[src/rtl/vdcmul_16b_seq.sv]
// vdcmul_16b_seq: sequential 16x16 unsigned multiplier built around one
// combinational 8x8 Vedic multiplier. The four 8-bit partial products are
// formed one per cycle and accumulated into a 32-bit result.
//
// Ports:
//   clk        rising-edge clock
//   rst        synchronous active-high reset
//   in_valid   operand pair a/b presented
//   in_ready   operands accepted this cycle (IDLE and not in reset)
//   a, b       16-bit unsigned operands
//   out_valid  prod holds a completed result (registered)
//   out_ready  consumer takes the result this cycle
//   prod       registered 32-bit product
//   busy       high in any state other than IDLE

// 2x2 Vedic multiplier: vertical and crosswise terms.
module vdcmul_2b (
    input  logic [1:0] a,
    input  logic [1:0] b,
    output logic [3:0] p
);
    logic cross_carry;

    always_comb begin
        cross_carry = (a[1] & b[0]) & (a[0] & b[1]);
        p[0] = a[0] & b[0];
        p[1] = (a[1] & b[0]) ^ (a[0] & b[1]);
        p[2] = cross_carry ^ (a[1] & b[1]);
        p[3] = cross_carry & (a[1] & b[1]);
    end
endmodule

// 4x4 Vedic multiplier composed of four 2x2 blocks.
module vdcmul_4b (
    input  logic [3:0] a,
    input  logic [3:0] b,
    output logic [7:0] p
);
    logic [3:0] q0, q1, q2, q3;
    logic [5:0] mid;

    vdcmul_2b u_ll (.a(a[1:0]), .b(b[1:0]), .p(q0));
    vdcmul_2b u_hl (.a(a[3:2]), .b(b[1:0]), .p(q1));
    vdcmul_2b u_lh (.a(a[1:0]), .b(b[3:2]), .p(q2));
    vdcmul_2b u_hh (.a(a[3:2]), .b(b[3:2]), .p(q3));

    // Crosswise terms share the same weight and are summed before shifting.
    always_comb begin
        mid = 6'(q1) + 6'(q2);
        p   = 8'(q0) + (8'(mid) << 2) + (8'(q3) << 4);
    end
endmodule

// 8x8 Vedic multiplier composed of four 4x4 blocks.
module vdcmul_8b (
    input  logic [7:0]  a,
    input  logic [7:0]  b,
    output logic [15:0] p
);
    logic [7:0] q0, q1, q2, q3;
    logic [9:0] mid;

    vdcmul_4b u_ll (.a(a[3:0]), .b(b[3:0]), .p(q0));
    vdcmul_4b u_hl (.a(a[7:4]), .b(b[3:0]), .p(q1));
    vdcmul_4b u_lh (.a(a[3:0]), .b(b[7:4]), .p(q2));
    vdcmul_4b u_hh (.a(a[7:4]), .b(b[7:4]), .p(q3));

    always_comb begin
        mid = 10'(q1) + 10'(q2);
        p   = 16'(q0) + (16'(mid) << 4) + (16'(q3) << 8);
    end
endmodule

module vdcmul_16b_seq (
    input  logic        clk,
    input  logic        rst,
    input  logic        in_valid,
    output logic        in_ready,
    input  logic [15:0] a,
    input  logic [15:0] b,
    output logic        out_valid,
    input  logic        out_ready,
    output logic [31:0] prod,
    output logic        busy
);
    localparam int unsigned OP_W   = 16;
    localparam int unsigned HALF_W = 8;
    localparam int unsigned PP_W   = 16;
    localparam int unsigned ACC_W  = 32;
    localparam int unsigned K_W    = 2;
    localparam int unsigned SH_W   = 5;

    typedef enum logic [1:0] {
        ST_IDLE = 2'd0,
        ST_MUL  = 2'd1,
        ST_DONE = 2'd2
    } state_t;

    state_t state, state_nxt;

    logic [OP_W-1:0]   a_q, b_q;
    logic [K_W-1:0]    k;
    logic [ACC_W-1:0]  acc;
    logic [HALF_W-1:0] mul_a, mul_b;
    logic [PP_W-1:0]   pp;
    logic [SH_W-1:0]   shift;
    logic [ACC_W-1:0]  acc_sum;

    logic load_ops;
    logic do_step;
    logic do_finish;
    logic do_handshake;

    // Status decode: state register only, gated by reset for in_ready.
    assign in_ready = (state == ST_IDLE) && !rst;
    assign busy     = (state != ST_IDLE);

    // Operand mux: k[1] picks the a half, k[0] picks the b half.
    always_comb begin
        mul_a = k[1] ? a_q[15:8] : a_q[7:0];
        mul_b = k[0] ? b_q[15:8] : b_q[7:0];
        unique case (k)
            2'd0:    shift = SH_W'(0);
            2'd3:    shift = SH_W'(16);
            default: shift = SH_W'(8);
        endcase
    end

    vdcmul_8b u_mul (.a(mul_a), .b(mul_b), .p(pp));

    assign acc_sum = acc + (ACC_W'(pp) << shift);

    // State register.
    always_ff @(posedge clk) begin
        if (rst) begin
            state <= ST_IDLE;
        end else begin
            state <= state_nxt;
        end
    end

    // Next-state and datapath control.
    always_comb begin
        state_nxt    = state;
        load_ops     = 1'b0;
        do_step      = 1'b0;
        do_finish    = 1'b0;
        do_handshake = 1'b0;
        unique case (state)
            ST_IDLE: begin
                if (in_valid) begin
                    load_ops  = 1'b1;
                    state_nxt = ST_MUL;
                end
            end
            ST_MUL: begin
                do_step = 1'b1;
                if (k == K_W'(3)) begin
                    do_finish = 1'b1;
                    state_nxt = ST_DONE;
                end
            end
            ST_DONE: begin
                if (out_ready) begin
                    do_handshake = 1'b1;
                    state_nxt    = ST_IDLE;
                end
            end
            default: state_nxt = ST_IDLE;
        endcase
    end

    // Operand capture, accumulation and result registers.
    always_ff @(posedge clk) begin
        if (rst) begin
            a_q       <= '0;
            b_q       <= '0;
            k         <= '0;
            acc       <= '0;
            prod      <= '0;
            out_valid <= 1'b0;
        end else begin
            if (load_ops) begin
                a_q <= a;
                b_q <= b;
                acc <= '0;
                k   <= '0;
            end else if (do_step) begin
                acc <= acc_sum;
                k   <= k + K_W'(1);
            end
            if (do_finish) begin
                prod      <= acc_sum;
                out_valid <= 1'b1;
            end else if (do_handshake) begin
                out_valid <= 1'b0;
            end
        end
    end
endmodule

[config.mk]
export PLATFORM = ihp-sg13g2
export DESIGN_NAME = vdcmul_16b_seq
export DESIGN_NICKNAME = d
export VERILOG_FILES = /design/src/rtl/vdcmul_16b_seq.sv
export SDC_FILE = /design/constraint.sdc
export NUM_CORES = 1
export LEC_CHECK = 0
export ABC_AREA = 1
export BUFFER_PORTS_ARGS = -buffer_cell sg13g2_buf_2
export CORE_MARGIN = 22
export CORE_UTILIZATION = 45
export DETAILED_ROUTE_END_ITERATION = 10
export GPL_ROUTABILITY_DRIVEN = 0
export PLACE_DENSITY_LB_ADDON = 0.1
export SLEW_MARGIN = 20
export SYNTH_ARGS = -nofsm -noshare
export SYNTH_HDL_FRONTEND = slang
export SYNTH_SLANG_ARGS = --single-unit
[constraint.sdc]
create_clock -name clk -period 7.1 [get_ports clk]
set_input_delay 0.71 -clock clk [delete_from_list [all_inputs] [get_ports clk]]
set_output_delay 0.71 -clock clk [all_outputs]
set_load 0.01 [all_outputs]
# Word level (Yosys, flattened, before mapping)
# Cells that the tools add are included.
# Widths: inputs -> output; s select.
# op_classes
addsub	17
eq_ne	6
n_shift	1
mux	16
bitwise	128
n_reduce_logical	8
# op_table
operator	count
$and 1x1->1	96
$add 32x32->32	1
$add 4x7->8	4
$add 8x8->8	4
$shl 16x5->32	1
$xor 1x1->1	32
$add 4x4->5	4
$add 16x16->16	1
$mux 8	2
$add 8x14->15	1
$pmux 5 s2	1
$add 8x8->9	1
$mux 1	9
$mux 2	3
$ne 2x2->1 const B	3
$pmux 2 s3	1
$eq 2x2->1 const B	2
$logic_not 2->1	2
$reduce_bool 2->1	2
$reduce_and 3->1	1
$add 2x1->2 const B	1
$eq 2x1->1 const B	1
$reduce_or 2->1	1
$logic_and 1x1->1	1
$logic_not 1->1	1
# totals
ff_bits	101
inputBits	36
output_inout_bits	35
wordCells	183

# Logic depth before layout (Yosys ltp)
# Gate-level depths: netlist (run 1).
# logic_depth
ltp_word	12
depth_mapped	58
depth_no_buf	57

# Modules after synthesis
# From an unflattened synthesis (run 1), not the netlist that was laid out.
# hier_totals
cells_unflattened	1181
hier_area_um2	14592.6
# modules_own_cells
module	instances	cells_per_inst	area_per_inst_um2	seq_area_each_um2
vdcmul_16b_seq	1	734	10297.9	4947.9
vdcmul_4b	4	50	504.4	0.0
vdcmul_8b	1	119	1144.9	0.0
vdcmul_2b	16	8	70.8	0.0

# Worst setup path before layout (run 1)
# No wires, ideal clock.
# synth_path
path_type	reg-to-reg
from	reg k[0]
to	reg prod[31]
setup_time_ps	122
arrival_ps	3634
t_required_ps	6978
setup_slack_ps	3343
path_stages_with_launch	52
n_path_buf	2
period_less_slack_ps	3757
path_cell_list	dfrbpq_1 -> buf_16 -> buf_16 -> o21ai_1 -> nand2_2 -> xnor2_1 -> nand2_1 -> a21oi_1 -> xor2_1 -> xnor2_1 -> xnor2_1 -> nand2_1 -> nor2b_1 -> xnor2_1 -> xnor2_1 -> inv_1 -> nand2_2 -> nand2_2 -> [... 16 more ...] -> nand2_2 -> nand2_2 -> nand2_2 -> nand2_2 -> nand2_2 -> nand2_2 -> nand2_2 -> nand2_2 -> nand2_2 -> nand2_2 -> nand2_2 -> nand2_2 -> nand2_2 -> nand2_2 -> nand2_1 -> nand2_2 -> nand2_2 -> a21oi_2
# synth_via
elab_chain_cells	12
word_cells_on_any_way	151
classes_between	add/sub: 16; eq/ne: 1; shift: 1; mux: 4; bitwise: 128; reduce/logical: 1
# synth_rtl
item	line	text
start: declaration	102	logic [K_W-1:0] k;
start signal: assignment	190	k <= k + K_W'(1);
$mux 8	121	mul_b = k[0] ? b_q[15:8] : b_q[7:0];
$and 1x1->1	25, 27	
$and 1x1->1	25	cross_carry = (a[1] & b[0]) & (a[0] & b[1]);
$xor 1x1->1 or $and 1x1->1 (tied branches)	28, 29	
$add 4x4->5	49	mid = 6'(q1) + 6'(q2);
$add 4x7->8	50	p = 8'(q0) + (8'(mid) << 2) + (8'(q3) << 4);
$add 8x8->8	50	
$add 8x8->9	69	mid = 10'(q1) + 10'(q2);
$add 8x14->15	70	p = 16'(q0) + (16'(mid) << 4) + (16'(q3) << 8);
$add 16x16->16	70	
$shl 16x5->32	131	assign acc_sum = acc + (ACC_W'(pp) << shift);
$add 32x32->32	131	
end signal: assignment	193	prod <= acc_sum;
end: declaration	83	output logic [31:0] prod,
# Parallel ways exist; a longest one is shown, timed or not.
# A chain may end at the register's enable or synchronous reset.

# Final worst setup path (run 1)
# layout_path
from	reg k[1]
to	reg acc[28]
# layout_via
elab_chain_cells	12
word_cells_on_any_way	149
classes_between	add/sub: 16; eq/ne: 1; shift: 1; mux: 2; bitwise: 128; reduce/logical: 1
# layout_rtl
item	line	text
$mux 8	120	mul_a = k[1] ? a_q[15:8] : a_q[7:0];
$and 1x1->1	25, 27	
$and 1x1->1	25	
$xor 1x1->1 or $and 1x1->1 (tied branches)	28, 29	
$add 4x4->5	49	
$add 4x7->8	50	
$add 8x8->8	50	
$add 8x8->9	69	
$add 8x14->15	70	
$add 16x16->16	70	
$shl 16x5->32 *	131	
$add 32x32->32 *	131	
end signal: assignment	189	acc <= acc_sum;
end: declaration	103	logic [ACC_W-1:0] acc;
# Mark *: on every way between the ends. The rest lies on a longest branch, timed or not.

==> metrics.md, run 1 <==
| Metric | Value |
|---|---|
| DRC Markers | `0` |
| P&R area growth vs syn | `14.2%` |
| Share of cells above drive strength 1 | `13.4%` |
| Vias in the first global route | `7686` |
| Failing checks | `max-fanout violations` |
| Post-layout min period | `4.65 ns` |
| Placed cell area | `15700 µm²` |
| Post-Place Worst Slack | `2.48 ns` |
| First-pass GRT wire length | `45.5 mm` |
| Max VDD drop | `3.12 mV` |
| Peak Freq | `215 MHz` |
| Die W | `223 µm` |
| Critical path peak fanout | `8` |
| Family with the most delay on the worst path | `simple AND/OR/NAND/NOR gates` |
| Post-Syn Instances | `1157` |
| Slowest stage cell, crit path | `xor2_1` |
| Cell taking the most area after synthesis | `dfrbpq_1` |
| Worst-path clk slew | `0.03 ns` |
| DRT Wirelength | `28.0 mm` |
| Metal2 WL | `14.0 mm` |
| Max cap viols | `0` |
| Buffers on Ports | `70` |
| ANT nets after route | `0` |
| GRT overflow | `0` |
| CTS Hold Buffers Added | `0` |
| Nets | `1396` |
| CP required | `7.27 ns` |
| # setup viols final | `0` |
| Clock buffer depth | `2` |
| Die area | `49900 µm²` |
| Cell variety after synth | `30` |
| PwrDens | `95.7 nW/µm²` |
| Initial antenna violation count | `0` |
| Pins over their fanout limit | `1` |
| Metal3 Wirelength | `13.7 mm` |
| Synth Register Bits | `101` |
| Largest net degree at the start of global routing | `17` |
| Final worst-path cycle share | `65.4%` |
| Slew margin rel. | `83.8%` |
| LEAKAGE | `1020 nW` |
| Total CTS buffers | `17` |
| Drt pass-1 iters | `4` |
| WP data arrival | `4.82 ns` |
| Top cell type's share of synthesized area | `34.2%` |
| Setup_tns | `0 ns` |
| RSZ-0062 raised after global routing | `false` |
| Hold WC Path Type | `flop to flop` |
| CP bufs+invs | `3` |
| Largest cells by area after synthesis | `dfrbpq_1 (34%), nand2_1 (10%), o21ai_1 (8.1%)` |
| Setup Skew | `0.0206 ns` |
| Number of vias per cell | `5.35` |
| Starting DRC count in detailed routing | `237` |
| # rows | `47` |
| Synthesized area per cell | `12.5 µm²` |
| Design area | `16500 µm²` |
| CTS tree | `done` |
| Fill cell count | `1938` |
| N_taps | `0` |
| Crit path launch type | `flop` |
| Root buffer cell | `buf_8` |
| Setup bufs post-CTS | `0` |
| Post-CTS resize count | `0` |
| Skew-Pair Late Insertion Delay | `0.31 ns` |
| CP max stage delay | `0.26 ns` |
| Starting Density | `45.5%` |
| Final WS setup | `2.45 ns` |
| Register area share after synthesis | `34.2%` |
| Post-layout power | `1.58 mW` |
| Outcome | `finished with violations` |
| WL Metal4 | `276 µm` |
| Die Y | `223 µm` |
| Post-DP HPWL | `23.4 mm` |
| Clock sinks | `101` |
| Crit path capture type | `flop` |
| Via count | `7325` |
| Worst setup path class | `flop to flop` |
| Core area | `31800 µm²` |
| Post-Syn Area | `14500 µm²` |
| GRT Total Usage | `7.59%` |
| Total I/O pin count | `71` |
| Pins Over Slew Limit | `0` |
| Antenna Cells | `0` |
| H-tree levels | `4` |
| Routed wire per std cell | `20.4 µm` |
| Hold Violations, Final | `0` |
| Yosys warnings | `1` |
| Worst-Margin Slew | `0.406 ns` |
| Cell mode on critical path | `nand2_2` |
## flip-flops by register name (all words and copies together) (netlist names)
register   flops
k              2
prod          32
acc           32
b_q           16
a_q           16
out_valid      1
state          2
## tightest hold or removal path: stages, from the launching register on
cell	delay (ns)
dfrbpq_1	0.18
inv_1	0.03
a21oi_1	0.05
## cells by family (layout without fill, tap and decap cells)
| group | count (synthesis) | after routing | share of synthesized area [%] |
|---|---|---|---|
| other | 1 | 101 | 0.0501 |
| AO/OA/AOI/OAI | 271 | 271 | 17.6 |
| flip-flops | 101 | 101 | 34.2 |
| AND/OR/NAND/NOR | 525 | 525 | 30.2 |
| buffers and inverters | 161 | 273 | 8.13 |
| XOR/XNOR | 98 | 98 | 9.82 |
## through the flow
step | instances | hold WS, ns | utilization [%]
2_1_floorplan | 1257 | 0.266 | -
3_3_place_gp | 1341 | 0.276 | 49.5
3_5_place_dp | 1341 | 0.283 | 49.5
4_1_cts | 1369 | 0.292 | 52.0
5_1_grt | 1369 | 0.308 | 52.0
6_report | 1369 | 0.291 | 52.0
## cells in the final DEF (no fill, tap or decap), types with 9 or more instances in the layout
cell type,instances
nand2b_1,26
tiehi,101
buf_2,70
nand2_1,204
xnor2_1,56
a21o_1,9
a21oi_2,10
buf_16,16
buf_1,53
nor2b_1,24
inv_1,123
xor2_1,42
a21oi_1,121
o21ai_1,129
nand3_1,57
nor2_1,105
and2_1,15
nand2_2,58
dfrbpq_1,101
inv_2,9
## cell type report
class,instances,area [µm²],share of cell area [%]
tie cells,101,733,4.43
inverters,122,686,4.15
flip-flops and latches,101,4950,29.9
repair buffers,123,1020,6.16
clock inverters,11,59.9,0.362
clock buffers,17,749,4.53
multi-input cells,894,8350,50.5
## cells in the mapped netlist
cell / count
nand2_2: 58
nor2b_1: 24
nand2b_2: 5
buf_8: 5
nand2_1: 204
nand2b_1: 26
dlygate4sd2_1: 5
a22oi_1: 2
tiehi: 1
a21oi_2: 10
xor2_1: 42
inv_2: 9
buf_1: 25
nor3_1: 6
a21o_1: 9
a21oi_1: 121
and2_1: 15
dfrbpq_1: 101
nand3b_1: 4
nand3_1: 57
nor2_1: 105
or2_1: 7
buf_4: 2
buf_16: 2
or2_2: 6
o21ai_1: 129
inv_4: 1
xnor2_1: 56
nor2_2: 8
inv_1: 112
## metal layers
layer / vias up / share of wire, % / global-route usage [%]
Metal5: - / 0 / 0
Metal4: 0 / 0.99 / 0
Metal3: 45 / 49 / 13.5
Metal2: 3196 / 50 / 17.2
Metal1: 4084 / - / -
## power by group
part           total (mW)  switching (mW)  internal [mW]
Combinational       0.251           0.163         0.0877
Clock               0.520           0.177          0.343
Sequential          0.812         0.00898          0.803
## worst paths after layout
| kind | from | to | slack, ns | cells past startpoint |
|---|---|---|---|---|
| setup / recovery | k[1]$_SDFFE_PP0P_ | acc[28]$_SDFFE_PP0P_ | 2.45 | 44 |
| hold / removal | a_q[12]$_SDFFE_PP0P_ | a_q[12]$_SDFFE_PP0P_ | 0.29 | 2 |
| setup reg to reg | k[1]$_SDFFE_PP0P_ | acc[28]$_SDFFE_PP0P_ | 2.45 | 44 |
| hold reg to reg | a_q[12]$_SDFFE_PP0P_ | a_q[12]$_SDFFE_PP0P_ | 0.29 | 2 |
Power figures use the tool's default switching activity.
==> run 2: changes to the inputs <==
==> constraint.sdc (replaced) <==
create_clock -name clk -period 4.1 [get_ports clk]
set_input_delay 0.41 -clock clk [delete_from_list [all_inputs] [get_ports clk]]
set_output_delay 0.41 -clock clk [all_outputs]
set_load 0.01 [all_outputs]
==> run 2 against run 1 <==
Against the previous run:
- the run ends with max-fanout violations, negative setup slack unresolved
- clock-buffer cell count stayed put
- via count is 6.9% higher
- clock power grew 72%
- critical path depth is 1 lower
- worst hold slack worse by 0.038 ns
- first-iteration DRC count shrank 19%
- largest power group unchanged
- power up 77%
- critical path type unchanged
- clock skew down 0.015 ns
- final cell count increased by 11%
==> metrics.md, run 2 (synthesized netlist as in run 1, its figures left out) <==
| Metric | Value |
|---|---|
| Outcome | `finished with violations` |
| Failing checks | `max-fanout violations, negative setup slack` |
| Hold depth | `2` |
| Routed wire per std cell | `19.4 µm` |
| Final worst-path cycle share | `105%` |
| Internal | `2.18 mW` |
| PwrDens | `157 nW/µm²` |
| Clock share of power | `31.8%` |
| Clock buffer depth | `2` |
| Setup Skew | `0.00577 ns` |
| Core area | `31800 µm²` |
| Logic pwr share | `18.1%` |
| Worst-path clk slew | `0.03 ns` |
| ANT nets after route | `0` |
| Total I/O pin count | `71` |
| Initial antenna violation count | `0` |
| Share of cells above drive strength 1 | `15.4%` |
| Hold Violations, Final | `0` |
| Antenna Cells | `0` |
| Die Y | `223 µm` |
| FF-to-FF path depth | `43` |
| Hold Path Sink | `state[1]$_SDFFE_PP0P_` |
| Slowest stage cell, crit path | `dfrbpq_2` |
| Worst R2R End | `acc[28]$_SDFFE_PP0P_` |
| Nets | `1548` |
| Post-DP HPWL | `24.3 mm` |
| Reg2Reg Setup Slack | `-0.20 ns` |
| Clock sinks | `101` |
| WP data arrival | `4.48 ns` |
| RSZ-0062 raised after global routing | `true` |
| Via count | `7831` |
| Crit path launch type | `flop` |
| Peak Freq | `233 MHz` |
| LEAKAGE | `943 nW` |
| Util after Layout | `56.2%` |
| Final WS setup | `-0.201 ns` |
| CTS Hold Buffers Added | `0` |
| Largest net degree at the start of global routing | `17` |
| Root buffer cell | `buf_8` |
| Psw | `625 µW` |
| Pins over their fanout limit | `1` |
| Crit path capture type | `flop` |
| CP max stage delay | `0.22 ns` |
| Most common cell after layout, fill and taps aside | `nand2_1` |
| GRT Total Usage | `7.87%` |
| Starting DRC count in detailed routing | `192` |
| Setup_tns | `-2.20 ns` |
| Die area | `49900 µm²` |
| DRT Wirelength | `29.5 mm` |
| # rows | `47` |
| First-pass GRT wire length | `47.3 mm` |
| Most frequent cells in the layout | `nand2_1 (191), buf_1 (190), o21ai_1 (129), inv_1 (123), a21oi_1 (110)` |
| Sw Ratio | `22.3%` |
| Pins Over Slew Limit | `0` |
| Max VDD drop | `3.15 mV` |
| Hold WC Path Type | `input pin to flop` |
| Sequential share of power | `50.1%` |
| Hold_sp | `rst` |
| Drt pass-1 iters | `5` |
| Post-layout min period | `4.30 ns` |
| Worst-Margin Slew | `0.413 ns` |
| Fill cell count | `1902` |
| P&R area growth vs syn | `23.4%` |
| CTS tree | `done` |
| Largest regs | `acc (32), prod (32)` |
| Max cap viols | `0` |
| Number of vias per cell | `5.15` |
| # setup viols final | `17` |
| GRT overflow | `0` |
| Die W | `223 µm` |
| N_taps | `0` |
| H-tree levels | `4` |
| Skew-Pair Late Insertion Delay | `0.30 ns` |
| FF-to-FF Start | `k[0]$_SDFFE_PP0P_` |
| Total CTS buffers | `17` |
| Critical path peak fanout | `5` |
| Starting Density | `45.5%` |
| Worst setup path class | `flop to flop` |
| DRC Markers | `0` |
| Vias in the first global route | `7939` |
| Cell mode on critical path | `nand2_2` |
| Slew margin rel. | `83.5%` |
| CP required | `4.27 ns` |
| Buffers on Ports | `70` |
run 2: worst max-delay path: cells and delay by family, from the launching register on:
kind / cells / cell delay [ns]
buf+inv: 4 / 0.41
compound gates: 7 / 0.58
xor+xnor: 6 / 0.89
flops: 1 / 0.22
simple gates: 26 / 2.09
run 2: repair_timing:
item | 4_1_cts | 5_1_grt
pin swaps | 19 | 33
setup endpoints to repair | 18 | 30
resized for setup | 14 | 26
setup buffers | 14 | 20
run 2: layout make-up:
| type | instances | area, µm² | area share (%) |
|---|---|---|---|
| inverters | 122 | 686 | 3.84 |
| multi-input cells | 894 | 8490 | 47.5 |
| repair buffers | 275 | 2200 | 12.3 |
| tie cells | 101 | 733 | 4.10 |
| clock buffers | 17 | 749 | 4.19 |
| clock inverters | 11 | 59.9 | 0.335 |
| flip-flops and latches | 101 | 4950 | 27.7 |
run 2: worst max-delay path by stage:
stage	from	to	slack [ns]	cells after the start
3_3_place_gp	k[0]$_SDFFE_PP0P_	acc[31]$_SDFFE_PP0P_	-0.18	46
4_1_cts	k[0]$_SDFFE_PP0P_	acc[31]$_SDFFE_PP0P_	-0.05	50
6_report	k[0]$_SDFFE_PP0P_	acc[28]$_SDFFE_PP0P_	-0.20	43
5_1_grt	k[0]$_SDFFE_PP0P_	acc[26]$_SDFFE_PP0P_	-0.66	42
2_1_floorplan	k[0]$_SDFFE_PP0P_	prod[31]$_SDFFE_PP0P_	0.34	51
3_5_place_dp	k[0]$_SDFFE_PP0P_	acc[28]$_SDFFE_PP0P_	-0.27	42
run 2: power by group through the flow:
stage          registers [mW]  clock network [mW]  logic (mW)
2_1_floorplan            1.41                   0       0.335
3_3_place_gp             1.42                   0       0.475
3_5_place_dp             1.42                   0       0.481
4_1_cts                  1.41               0.915       0.494
5_1_grt                  1.41               0.951       0.571
6_report                 1.41               0.893       0.507
run 2: routing by layer:
metal	global-route usage, %	vias up	wire [µm]
Metal1	-	4393	-
Metal4	0.0525	2	444
Metal2	18.3	3361	15200
Metal5	0	-	19
Metal3	13.6	75	13900
run 2: through the flow:
stage	setup WS (ns)	hold slack, ns	power (mW)	std cells	area, µm²
6_report	-0.201	0.253	2.81	1521	17900
5_1_grt	-0.664	0.223	2.93	1521	17900
4_1_cts	-0.0525	0.241	2.82	1505	17600
3_5_place_dp	-0.268	0.282	1.90	1463	16700
3_3_place_gp	-0.179	0.278	1.89	1463	16700
2_1_floorplan	0.343	0.266	1.75	1257	15200
==> run 3: changes to the inputs <==
--- a/config.mk
+++ b/config.mk
@@ -5,8 +5,9 @@
 export SDC_FILE = /design/constraint.sdc
 export NUM_CORES = 1
 export LEC_CHECK = 0
-export ABC_AREA = 1
+export ABC_AREA = 0
 export BUFFER_PORTS_ARGS = -buffer_cell sg13g2_buf_2
+export CAP_MARGIN = 15
 export CORE_MARGIN = 22
 export CORE_UTILIZATION = 45
 export DETAILED_ROUTE_END_ITERATION = 10
==> run 3 against run 2 <==
Against the previous run:
- the flow still finishes with violations (max-fanout violations, negative setup slack)
- clock-buffer cell count unchanged
- sequential power about the same
- largest power group unchanged
- worst hold slack better by 0.015 ns
- global-route usage up 2.1 points
- utilization up 6.2 points
- synthesized cell count up 27%
- power down 4.8%
- clock skew up 0.0062 ns
- critical path type unchanged
- largest cell class unchanged
- via count up 57%
==> metrics.md, run 3 <==
| Metric | Value |
|---|---|
| Util after Layout | `62.4%` |
| Worst setup path class | `flop to flop` |
| Cell variety after synth | `38` |
| Cells after DPL | `2038` |
| Synth Register Bits | `101` |
| Total CTS buffers | `17` |
| Number of vias per cell | `5.51` |
| Largest net degree at the start of global routing | `17` |
| Placed cell area | `22600 µm²` |
| Outcome | `finished with violations` |
| Hold WC Path Type | `input pin to flop` |
| Via count | `12260` |
| Most common cell after layout, fill and taps aside | `buf_1` |
| Slew margin rel. | `81.4%` |
| Cell mode on critical path | `o21ai_1` |
| Post-DP HPWL | `35.3 mm` |
| Top cells by count, synth | `nand2_1 (255), nor2_1 (135), a21oi_1 (123)` |
| Worst-Margin Slew | `0.467 ns` |
| Root buffer cell | `buf_8` |
| Post-Syn Instances | `1472` |
| # setup viols final | `34` |
| Hold_sp | `a[7]` |
| Yosys warnings | `1` |
| Logic pwr share | `14.2%` |
| Clock buffer depth | `2` |
| Routed wire per std cell | `20.7 µm` |
| Core area | `40400 µm²` |
| Sw Ratio | `20.6%` |
| Pins over their fanout limit | `1` |
| Buffers on Ports | `70` |
| Post-layout min period | `5.87 ns` |
| Sequential share of power | `51.6%` |
| Peak Freq | `170 MHz` |
| GRT overflow | `0` |
| Reg2Reg Setup Slack | `-1.77 ns` |
| Final WS setup | `-1.77 ns` |
| LEAKAGE | `1070 nW` |
| CP required | `4.27 ns` |
| Psw | `551 µW` |
| Hold WS | `0.269 ns` |
| Pins Over Slew Limit | `0` |
| Largest regs | `acc (32), prod (32)` |
| Hold Path Sink | `a_q[7]$_SDFFE_PP0P_` |
| Metal2 WL | `23.6 mm` |
| Top cell type's share of synthesized area | `27.0%` |
| Initial antenna violation count | `1` |
| Die area | `60500 µm²` |
| CP max stage delay | `0.24 ns` |
| Failing checks | `max-fanout violations, negative setup slack` |
| Worst-path clk slew | `0.03 ns` |
| Finished Layout Cells | `2225` |
| Drt pass-1 iters | `5` |
| # rows | `53` |
| Worst R2R End | `prod[31]$_SDFFE_PP0P_` |
| Internal | `2.12 mW` |
| Setup Skew | `0.0120 ns` |
| Post-Syn Area | `18300 µm²` |
| WP data arrival | `6.04 ns` |
| First-pass GRT wire length | `73.9 mm` |
| Die Y | `246 µm` |
| RSZ-0062 raised after global routing | `true` |
| Metal3 Wirelength | `20.4 mm` |
| Design area | `25200 µm²` |
| Clock sinks | `101` |
| N_taps | `0` |
| Main synth FF type | `dfrbpq_1` |
| Clock share of power | `34.2%` |
| Top-count cell post-synth | `nand2_1` |
| Total I/O pin count | `71` |
| Antenna Cells | `0` |
| CTS tree | `done` |
| PwrDens | `106 nW/µm²` |
| Nets | `2252` |
| GRT Total Usage | `10.0%` |
| DRT Wirelength | `46.0 mm` |
| Most frequent cells in the layout | `buf_1 (589), nand2_1 (238), buf_2 (147), nor2_1 (118), o21ai_1 (103)` |
| Share of cells above drive strength 1 | `13.5%` |
| Die W | `246 µm` |
| ANT nets after route | `0` |
| FF-to-FF Start | `k[0]$_SDFFE_PP0P_` |
| Critical path peak fanout | `6` |
| Vias in the first global route | `12205` |
| Final worst-path cycle share | `143%` |
| Slowest stage cell, crit path | `a221oi_1` |
| Synthesized area per cell | `12.5 µm²` |
| Crit path launch type | `flop` |
| Max cap viols | `0` |
| Cell taking the most area after synthesis | `dfrbpq_1` |
| DRC Markers | `0` |
| WL Metal4 | `1.98 mm` |
| FF-to-FF path depth | `43` |
| Largest cells by area after synthesis | `dfrbpq_1 (27%), nand2_1 (10%), xnor2_1 (7.0%)` |
| Crit path capture type | `flop` |
| Starting DRC count in detailed routing | `706` |
| H-tree levels | `4` |
| Max VDD drop | `3.61 mV` |
| P&R area growth vs syn | `37.4%` |
| Skew-Pair Late Insertion Delay | `0.31 ns` |
| Starting Density | `45.4%` |
| Register area share after synthesis | `27.0%` |
| Post-Place Worst Slack | `-1.58 ns` |
| Hold Violations, Final | `0` |
| Hold depth | `3` |
[run 3: worst max path at each step]
stage	endpoint	from
final	prod[31]$_SDFFE_PP0P_	k[0]$_SDFFE_PP0P_
after global routing	prod[31]$_SDFFE_PP0P_	k[1]$_SDFFE_PP0P_
after CTS	prod[31]$_SDFFE_PP0P_	k[0]$_SDFFE_PP0P_
after detailed placement	prod[31]$_SDFFE_PP0P_	k[1]$_SDFFE_PP0P_
after global placement	prod[31]$_SDFFE_PP0P_	k[1]$_SDFFE_PP0P_
after floorplan	prod[31]$_SDFFE_PP0P_	k[0]$_SDFFE_PP0P_
[run 3: critical path: cells and delay by family (launching register included)]
kind / cells / cell delay [ns]
AO/OA/AOI/OAI: 18 / 2.32
AND/OR/NAND/NOR: 10 / 1.31
buffers and inverters: 9 / 0.91
multiplexers: 4 / 0.71
XOR/XNOR: 2 / 0.30
flip-flops: 1 / 0.21
[run 3: timing repair]
item / CTS / global route
endpoints found under the setup margin: 34 / 38
hold buffers: 0 / 0
pin swaps: 86 / 96
setup buffers: 158 / 73
resized for setup: 59 / 81
[run 3: cell type report]
class                           instances  area [µm²]
Fill cell                            2262       15200
Multi-Input combinational cell       1197       12500
Timing Repair Buffer                  756        6030
Sequential cell                       101        4950
Clock buffer                           17         749
Tie cell                              101         733
Inverter                               42         230
Clock inverter                         11        59.9
[run 3: logic make-up (layout without fill, tap and decap cells)]
kind of cell / count (synthesis) / in the layout / synth area share, %
AOI/OAI and AO/OA: 316 / 316 / 17.5
xor gates and xnor gates: 147 / 147 / 11.6
buffers and inverters: 173 / 826 / 7.76
DFF: 101 / 101 / 27.0
muxes: 34 / 34 / 3.38
other: 1 / 101 / 0.0396
and+or+nand+nor: 700 / 700 / 32.7
[run 3: layer usage]
layer,share of wire [%],track usage (%)
Metal3,44,16.1
Metal4,4.3,0.386
Metal2,51,24.5
Metal5,0,0
[run 3: power groups by stage]
stage / Combinational [mW] / Clock (mW) / Sequential [mW]
4_1_cts: 0.361 / 0.933 / 1.38
3_3_place_gp: 0.340 / 0 / 1.39
2_1_floorplan: 0.225 / 0 / 1.39
3_5_place_dp: 0.344 / 0 / 1.39
6_report: 0.379 / 0.915 / 1.38
5_1_grt: 0.419 / 0.974 / 1.38
[run 3: metrics by stage]
stage          power, mW  TNS (ns)
6_report            2.67    -33.48
5_1_grt             2.77    -45.25
4_1_cts             2.67    -32.19
3_5_place_dp        1.74    -25.84
3_3_place_gp        1.73    -22.79
2_1_floorplan       1.61    -14.43
